[config.mk]
export PLATFORM = ihp-sg13g2
export DESIGN_NAME = btn_filter_multi
export DESIGN_NICKNAME = d
export VERILOG_FILES = /design/src/rtl/btn_pkg.sv /design/src/rtl/btn_filter_ch.sv /design/src/rtl/btn_filter_multi.sv
export SDC_FILE = /design/constraint.sdc
export NUM_CORES = 1
export LEC_CHECK = 0
export ABC_CLOCK_PERIOD_IN_PS = 3000
export BUFFER_PORTS_ARGS = -buffer_cell sg13g2_buf_2
export CAP_MARGIN = 5
export CORE_UTILIZATION = 45
export DETAILED_ROUTE_END_ITERATION = 10
export GPL_ROUTABILITY_DRIVEN = 0
export PLACE_DENSITY_LB_ADDON = 0.05
export RECOVER_POWER = 50
export SLEW_MARGIN = 20
export SYNTH_ARGS = -nofsm -noshare
export SYNTH_HDL_FRONTEND = slang
export SYNTH_SLANG_ARGS = --single-unit
[constraint.sdc]
create_clock -name CLK -period 3 [get_ports CLK]
set_input_delay 0.3 -clock CLK [delete_from_list [all_inputs] [get_ports CLK]]
set_output_delay 0.3 -clock CLK [all_outputs]
set_load 0.01 [all_outputs]
[src/rtl/btn_pkg.sv]
// Shared defaults and helpers for the multi-channel button filter.
package btn_pkg;

  localparam int CNTR_WIDTH_DEF = 4;
  localparam int LONG_WIDTH_DEF = 8;

  // True when the low w bits of v are all ones and the rest are zero.
  function automatic logic all_ones(input logic [31:0] v, input int unsigned w);
    return v == 32'((64'd1 << w) - 64'd1);
  endfunction

endpackage

[src/rtl/btn_filter_ch.sv]
// One button channel: 2-flop synchroniser, CE-paced debounce, stable level,
// press/release pulses and a single long-press pulse per accepted press.
module btn_filter_ch
  import btn_pkg::*;
#(
  parameter int   CNTR_WIDTH = CNTR_WIDTH_DEF,
  parameter int   LONG_WIDTH = LONG_WIDTH_DEF,
  parameter logic INV        = 1'b0
) (
  input  logic clk,
  input  logic rst,
  input  logic ce,
  input  logic btn,
  output logic level,
  output logic press,
  output logic rel,
  output logic hold,
  output logic press_next
);

  logic                  d, s1, s2;
  logic [CNTR_WIDTH-1:0] fc;
  logic [LONG_WIDTH-1:0] hc, hc_inc;
  logic                  fc_full, hc_full, accept, hold_set;

  assign fc_full    = all_ones(32'(fc), CNTR_WIDTH);
  assign hc_full    = all_ones(32'(hc), LONG_WIDTH);
  assign hc_inc     = hc + 1'b1;
  assign accept     = (s1 != s2) && ce && fc_full;
  assign press_next = accept && s1;
  // An accept edge clears HC, so a release acceptance can never fire a long pulse.
  assign hold_set   = s2 && ce && !accept && !hc_full && all_ones(32'(hc_inc), LONG_WIDTH);
  assign level      = s2;

  always_ff @(posedge clk) begin
    if (rst) begin
      d     <= 1'b0;
      s1    <= 1'b0;
      s2    <= 1'b0;
      fc    <= '0;
      hc    <= '0;
      press <= 1'b0;
      rel   <= 1'b0;
      hold  <= 1'b0;
    end else begin
      d     <= btn ^ INV;
      s1    <= d;
      press <= accept && s1;
      rel   <= accept && !s1;
      hold  <= hold_set;

      if (s1 == s2) begin
        fc <= '0;
      end else if (ce) begin
        if (fc_full) begin
          s2 <= s1;
          fc <= '0;
        end else begin
          fc <= fc + 1'b1;
        end
      end

      if (accept || !s2)
        hc <= '0;
      else if (ce && !hc_full)
        hc <= hc_inc;
    end
  end

endmodule

[src/rtl/btn_filter_multi.sv]
// N_CH independent debounced button channels sharing one CE tick, plus a
// registered any-press flag aligned with the per-channel press pulses.
module btn_filter_multi
  import btn_pkg::*;
#(
  parameter int              N_CH       = 4,
  parameter int              CNTR_WIDTH = CNTR_WIDTH_DEF,
  parameter int              LONG_WIDTH = LONG_WIDTH_DEF,
  parameter logic [N_CH-1:0] INV_MASK   = '0
) (
  input  logic            CLK,
  input  logic            RST,
  input  logic            CE,
  input  logic [N_CH-1:0] BTN_IN,
  output logic [N_CH-1:0] BTN_OUT,
  output logic [N_CH-1:0] BTN_PRESS,
  output logic [N_CH-1:0] BTN_RELEASE,
  output logic [N_CH-1:0] BTN_LONG,
  output logic            BTN_ANY
);

  logic [N_CH-1:0] press_next;

  for (genvar i = 0; i < N_CH; i++) begin : g_ch
    btn_filter_ch #(
      .CNTR_WIDTH(CNTR_WIDTH),
      .LONG_WIDTH(LONG_WIDTH),
      .INV       (INV_MASK[i])
    ) u_ch (
      .clk       (CLK),
      .rst       (RST),
      .ce        (CE),
      .btn       (BTN_IN[i]),
      .level     (BTN_OUT[i]),
      .press     (BTN_PRESS[i]),
      .rel       (BTN_RELEASE[i]),
      .hold      (BTN_LONG[i]),
      .press_next(press_next[i])
    );
  end

  // Registered from the same accept terms so it lines up with BTN_PRESS.
  always_ff @(posedge CLK) begin
    if (RST) BTN_ANY <= 1'b0;
    else     BTN_ANY <= |press_next;
  end

endmodule
Word-level counts from Yosys, hierarchy flattened
Index checks and enable logic that the tools add are counted.

word-level totals
  register bits = 73
  input port bits = 7
  output and inout port bits = 17
  logic and storage cells = 138

operators by class
  add/sub/neg operators = 8
  equality and inequality tests = 20
  multiplexer cells = 4
  bitwise logic cells = 4
  reduce and logical (&&, ||, !) cells = 69

operators with widths
  cell                 count
  $eq 8x8->1 const B   8
  $logic_and 1x1->1    36
  $add 8x1->8 const B  4
  $add 4x1->4 const B  4
  $eq 4x4->1 const B   4
  $logic_not 1->1      16
  $mux 4               4
  $reduce_or 2->1      8
  $reduce_and 3->1     4
  $eq 1x1->1           4
  $logic_or 1x1->1     4
  $ne 1x1->1           4
  $not 1->1            4
  $reduce_or 4->1      1

Logic depth before layout (Yosys ltp)
Gate-level depths: netlist (run 1).

  depth after elaboration = 7
  gate-level depth with buffers = 6
  mapped depth without buffers = 4

Cells and area by module
From an unflattened synthesis (run 1), not the netlist that was laid out.

unflattened totals
  cells, all modules = 332
  area, all modules = 6043.8 um^2

modules (own cells, without submodules)
  module            instances  cells an instance  area each (um^2)  seq. area each (um^2)
  btn_filter_ch     4          82                 1489.6            881.8
  btn_filter_multi  1          4                  85.3              49.0

Worst setup path before layout (run 1)
No wires, ideal clock.

  path type = in2reg
  from = input CE
  to = register g_ch[0].u_ch.hc[7]
  library setup time = 0.120 ns
  data arrival time = 0.886 ns
  data required time = 2.880 ns
  path slack = 1.994 ns
  stages = 5
  buffers on the path = 1
  cells stage by stage = and4_1 buf_8 nand4_1 o21ai_1 nor2b_2

between the ends
  word-level cells in the longest chain between the ends = 4
  elaborated cells on any way between the ends = 5
  those cells by class = reduce/logical: 5

ends and longest elaborated chain
  item                            RTL line                source
  start: declaration              btn_filter_multi.sv:13  input logic CE,
  $logic_and 1x1->1 (2 in a row)  btn_filter_ch.sv:29     assign accept = (s1 != s2) && ce && fc_full;
  $logic_or 1x1->1                btn_filter_ch.sv:63     if (accept || !s2)
  $reduce_or 2->1 (no line)       -
  end signal: assignment          btn_filter_ch.sv:66     hc <= hc_inc;
  end: declaration                btn_filter_ch.sv:23     logic [LONG_WIDTH-1:0] hc, hc_inc;

Parallel ways exist; a longest one is shown, timed or not.
A chain may end at the register's enable or synchronous reset.

Final worst setup path (run 1)
  from = input CE
  to = register g_ch[2].u_ch.hc[7]

between the ends
  word-level cells in the longest chain between the ends = 4
  elaborated cells on any way between the ends = 5
  those cells by class = reduce/logical: 5

ends and longest elaborated chain
  item                            RTL line
  $logic_and 1x1->1 (2 in a row)  btn_filter_ch.sv:29
  $logic_or 1x1->1                btn_filter_ch.sv:63
  $reduce_or 2->1 (no line)       -
  end signal: assignment          btn_filter_ch.sv:66
  end: declaration                btn_filter_ch.sv:23

Parallel ways exist; a longest one is shown, timed or not.

==> results of run 1 <==
## state kept, by name, summed over array words and instances, names as in the netlist
signal           count
g_ch.u_ch.press      4
g_ch.u_ch.hc        32
g_ch.u_ch.d          4
g_ch.u_ch.level      4
g_ch.u_ch.rel        4
BTN_ANY              1
g_ch.u_ch.s1         4
g_ch.u_ch.hold       4
g_ch.u_ch.fc        16
## logic make-up after synthesis
group / share of synthesized area [%]
and+or+nand+nor: 27.3
DFF: 58.7
buffers and inverters: 5.63
AOI/OAI and AO/OA: 3.78
xor gates and xnor gates: 3.81
muxes: 0.596
other: 0.119
## metal layers
metal | vias up | routed length (µm) | global-route usage [%]
Metal1 | 1347 | - | -
Metal3 | 22 | 3630 | 8.73
Metal2 | 977 | 4050 | 12.1
Metal4 | 0 | 79 | 0
Metal5 | - | 0 | 0
## power by group
part	internal [µW]	switching, µW	total [µW]
Clock	408	253	662
Combinational	9.18	21.3	30.5
Sequential	1320	1.83	1320
## worst min path at each step
stage | from | end | slack [ns]
after detailed placement | g_ch[0].u_ch.d | g_ch[0].u_ch.s1 | 0.25
after floorplan | g_ch[0].u_ch.d | g_ch[0].u_ch.s1 | 0.25
after global placement | g_ch[0].u_ch.d | g_ch[0].u_ch.s1 | 0.25
final | BTN_IN[3] | g_ch[3].u_ch.d | 0.12
after CTS | BTN_IN[3] | g_ch[3].u_ch.d | 0.10
after global routing | BTN_IN[0] | g_ch[0].u_ch.d | 0.07
## cells in the final DEF (no fill, tap or decap), drive strengths merged
cell type and instances:
nand3b 4, nand4 11, a21oi 15, inv 26, dfrbpq 73, xor2 8, nor2b 29, and2 6
mux2 2, and4 11, nor4 6, nor2 49, tiehi 73, nand3 18, nand2 20, buf 53
nand2b 1, and3 1, nor3 29, a21o 1, xnor2 8, o21ai 9
## final cells by class
class	instances	area [µm²]
tie cells	73	530
clock buffers	17	392
flip-flops and latches	73	3580
multi-input cells	228	2160
inverters	19	103
clock inverters	7	38.1
fillers	758	6040
repair buffers	36	274
## critical path: stages
cell and delay, ns:
buf_1 0.12, buf_1 0.16, buf_1 0.15, buf_1 0.14
buf_1 0.16, nand3_1 0.17, nor3_1 0.21, a21oi_1 0.12
nor2_1 0.05
## through the flow
step	setup slack (ns)	util (%)	power [µW]	cells
6_report	1.62	54.0	2020	453
5_1_grt	1.44	54.0	2090	453
4_1_cts	1.66	54.2	2040	453
3_5_place_dp	1.32	50.9	1370	429
3_3_place_gp	1.38	50.9	1370	429
2_1_floorplan	1.99	-	1360	420
==> summary.txt, run 1 <==
Skew final: 0.00342 ns
Worst hold path stage count: 2
# Taps: 0
Synth unique cells: 25
Fin. Hold Viols: 0
Top FF cell, synth: dfrbpq_1
P_leak: 0.397 µW
Most instantiated cells after synthesis: dfrbpq_1 (73), nor2_1 (49), nor3_1 (29), nor2b_1 (28), nand2_1 (20)
Failing checks: max-fanout violations
CTS Hold Bufs: 0
Peak VDD IR: 3.81 mV
CTS Buf Count: 17
WHS: 0.118 ns
Via density: 5.18
Core area: 13100 µm²
Tot GR Track Use: 5.12%
Sequential area share after synthesis: 58.7%
GRT Residual Overflow: 0
Antenna violations before repair: 0
Synth top area share: 58.7%
Root Buffer: buf_4
Layout cell share with drive strength beyond 1: 5.52%
RR Endpoint: g_ch[1].u_ch.hc[4]
Clk Latency, worst-skew pair: 0.33 ns
Worst hold path type: input port to flop
CP startpoint: CE
Wire per inst: 17.1 µm
First-pass GRT wire length: 13400 µm
Worst-Margin Slew: 0.301 ns
Initial drt markers: 132
Startpoint types: input port
Most common cell in the synthesized netlist: dfrbpq_1
Initial core utilization: 46.4%
Reg2Reg Depth: 5
Chip Width: 151 µm
CTS tree: done
Dpl hpwl: 5760 µm
Clk buf depth: 2
Peak Freq: 0.723 GHz
Critical path required time: 3.20 ns
Post-CTS Setup Bufs: 0
Worst slew margin: 88.0%
Setup_tns: 0 ns
I/O pin cnt: 24
Largest net degree at the start of global routing: 17
Antenna Nets Post-Route: 0
RSZ-0062 raised after global routing: no
Clk slew on worst S/H paths: 0.03 ns
IO Port Bufs: 23
Syn Area/Cell: 17.5 µm²
Final min period: 1.38 ns
Reg2reg start: g_ch[1].u_ch.fc[0]
Outcome: complete, but fails checks
Ranking of synthesized cells by area: dfrbpq_1 (59%), nor2_1 (5.8%), nor3_1 (4.3%), nor2b_1 (4.2%), nand3_1 (2.7%)
FP Rows: 30
CTS-repair resized insts: 0
Max-Cap Viols: 0
Vias in the first global route: 2378
Fin crit share: 46.1%
Vias: 2346
Critical path type: input port to flop
Power Density: 285 nW/µm²
Worst setup path end: g_ch[2].u_ch.hc[7]
Total die area: 22900 µm²
#FFs+latches synth: 73
Critical Path End Type: flop
DR pass1 iterations: 4
TritonCTS Sinks: 73
Total Wirelength: 7770 µm
H-tree depth: 4
Slew Limit Fails: 0
Crit-path max FO: 8
Post-route cell area: 7080 µm²
Pins over their fanout limit: 1
CP arrival: 1.59 ns
Mapped Cells: 348
Area post-placement: 6680 µm²
Antenna Cells: 0
Synth area leader: dfrbpq_1
Chip height: 151 µm
Warnings from Yosys: 1
# setup viols final: 0
Worst reg2reg setup slack: 1.83 ns
Syn-to-layout area delta: 16.2%
Nets@finish: 455
Cell area after synthesis: 6090 µm²
Residual DRC: 0
Power figures use the tool's default switching activity.
==> inputs of run 2 (changes only) <==
ABC_CLOCK_PERIOD_IN_PS = 1250   (was 3000)
clock period = 1.25 ns   (was 3 ns; I/O delays follow)
==> run 2 against run 1 <==
The flow still finishes with violations (max-fanout violations). Combinational power grew to 2.9 times the previous value. Non-clock buffer count is 11 higher. First-iteration DRC count is 17% higher. Final area is 1.9% higher. Sequential share of layout area is 0.95 points lower. Hold slack worse by 0.0062 ns. Core utilization is 1.0 points higher. Critical endpoint is now g_ch[0].u_ch.hc[5].
==> summary.txt, run 2 (same netlist as run 1, synthesis figures left out) <==
Chip height: 151 µm (unchanged)
I/O pin cnt: 24 (unchanged)
Slew Limit Fails: 0 (unchanged)
Outcome: complete, but fails checks (unchanged)
Chip Width: 151 µm (unchanged)
Initial drt markers: 154 (was 132)
Worst reg2reg setup slack: 0.14 ns (was 1.83 ns)
Total Wirelength: 8120 µm (was 7770 µm)
Max FFs per register: 32 (unchanged)
Residual DRC: 0 (unchanged)
Syn-to-layout area delta: 18.4% (was 16.2%)
Final min period: 1.14 ns
Nets@finish: 466 (was 455)
FP Rows: 30 (unchanged)
Initial core utilization: 46.4% (unchanged)
Most frequent cells in the layout: dfrbpq_1 (73), tiehi (73), nor2_1 (49), buf_1 (33), nor3_1 (29) (was dfrbpq_1 (73), tiehi (73), nor2_1 (49), nor3_1 (29), buf_1 (29))
GRT Residual Overflow: 0 (unchanged)
Setup_tns: 0 ns (unchanged)
Antenna violations before repair: 0 (unchanged)
Antenna Nets Post-Route: 0 (unchanged)
Clk slew on worst S/H paths: 0.03 ns (about the same)
CTS tree: done (unchanged)
CTS Buf Count: 17 (unchanged)
H-tree depth: 4 (unchanged)
Antenna Cells: 0 (unchanged)
Clk Latency, worst-skew pair: 0.33 ns (about the same)
Critical Path End Type: flop (unchanged)
Vias in the first global route: 2485 (was 2378)
Wire per inst: 17.5 µm (was 17.1 µm)
Fin crit share: 91.2%
Fin. Hold Viols: 0 (unchanged)
Fillers: 740 (was 758)
CP arrival: 1.34 ns (was 1.59 ns)
Total die area: 22900 µm² (unchanged)
Via density: 5.19 (was 5.18)
Critical path type: input port to flop (unchanged)
Most flops, register: g_ch.u_ch.hc (unchanged)
Max-Cap Viols: 0 (unchanged)
Root Buffer: buf_4 (unchanged)
Layout cell share with drive strength beyond 1: 5.60% (was 5.52%)
Largest registers: g_ch.u_ch.hc x32, g_ch.u_ch.fc x16 (unchanged)
TritonCTS Sinks: 73 (unchanged)
IO Port Bufs: 23 (unchanged)
Vias: 2408 (was 2346)
Dpl hpwl: 6040 µm (was 5760 µm)
Clk buf depth: 2 (unchanged)
Core area: 13100 µm² (unchanged)
WHS: 0.112 ns (was 0.118 ns)
Critical path required time: 1.45 ns (was 3.20 ns)
P_leak: 0.395 µW (was 0.397 µW)
Startpoint types: input port (unchanged)
Peak VDD IR: 5.73 mV (was 3.81 mV)
# setup viols final: 0 (unchanged)
RSZ-0062 raised after global routing: no (unchanged)
Worst-Margin Slew: 0.334 ns (was 0.301 ns)
Worst hold path type: input port to flop (unchanged)
First-pass GRT wire length: 14000 µm (was 13400 µm)
# Taps: 0 (unchanged)
Skew final: 0.00504 ns (was 0.00342 ns)
Tot GR Track Use: 5.27% (was 5.12%)
Largest net degree at the start of global routing: 17 (unchanged)
Power Density: 674 nW/µm² (was 285 nW/µm²)
Crit-path max FO: 8 (unchanged)
DR pass1 iterations: 4 (unchanged)
Pins over their fanout limit: 1 (unchanged)
Failing checks: max-fanout violations (unchanged)
Peak Freq: 0.877 GHz
Worst slew margin: 86.7% (was 88.0%)
==> run 2: cell types whose count changed in the layout (fill, tap and decap cells not counted) <==
cell           change
dlygate4sd3_1      +6
buf_1              +4
buf_2              +1
==> run 2: final cells by class <==
| cell class | count | area (µm²) | share of cell area (%) |
|---|---|---|---|
| Clock buffer | 17 | 392 | 5.43 |
| Clock inverter | 7 | 38.1 | 0.528 |
| Inverter | 19 | 103 | 1.43 |
| Multi-Input combinational cell | 228 | 2160 | 30.0 |
| Sequential cell | 73 | 3580 | 49.6 |
| Tie cell | 73 | 530 | 7.34 |
| Timing Repair Buffer | 47 | 410 | 5.68 |
==> run 2: path summary, 6_finish.rpt <==
path                           start                  to  depth (start not counted)
setup reg to reg  g_ch[2].u_ch.fc[0]  g_ch[2].u_ch.hc[2]                          6
setup / recovery                 RST  g_ch[0].u_ch.hc[5]                          6
hold reg to reg       g_ch[1].u_ch.d     g_ch[1].u_ch.s1                          1
hold / removal                    CE  g_ch[0].u_ch.fc[3]                          4
==> run 2: where the power goes <==
part           switching [µW]  total [µW]  internal, µW
Sequential               4.31        3180          3170
Clock                     617        1600           980
Combinational            54.3        87.8          33.5
==> run 2: what timing repair did <==
item / 4_1_cts / 5_1_grt
hold endpoints to repair: 5 / 0
hold buffers: 6 / 0
gates resized for setup: 0 / 0
setup buffers: 0 / 1
endpoints found under the setup margin: 0 / 1
==> run 2: critical path, stage by stage <==
cell           delay (ns)
dlygate4sd3_1        0.35
buf_1                0.14
inv_1                0.13
nand3_1              0.32
buf_2                0.17
nor3_1               0.10
==> run 2: stage by stage <==
| stage | util, % | setup WS, ns | total power (µW) | cells | cell area (µm²) |
|---|---|---|---|---|---|
| 6_report | 55.0 | 0.110 | 4860 | 464 | 7210 |
| 3_3_place_gp | 51.2 | 0.132 | 3280 | 433 | 6710 |
| 2_1_floorplan | - | 0.303 | 3270 | 420 | 6610 |
| 3_5_place_dp | 51.2 | 0.102 | 3280 | 433 | 6710 |
| 4_1_cts | 55.2 | 0.0886 | 4910 | 463 | 7240 |
| 5_1_grt | 55.0 | 0.0441 | 5030 | 464 | 7210 |
==> run 2: metal layers <==
| metal | up-vias | track usage, % | wire length, µm |
|---|---|---|---|
| Metal4 | 0 | 0 | 68 |
| Metal1 | 1368 | - | - |
| Metal5 | - | 0 | 0 |
| Metal2 | 1016 | 13.5 | 4570 |
| Metal3 | 24 | 8.18 | 3480 |
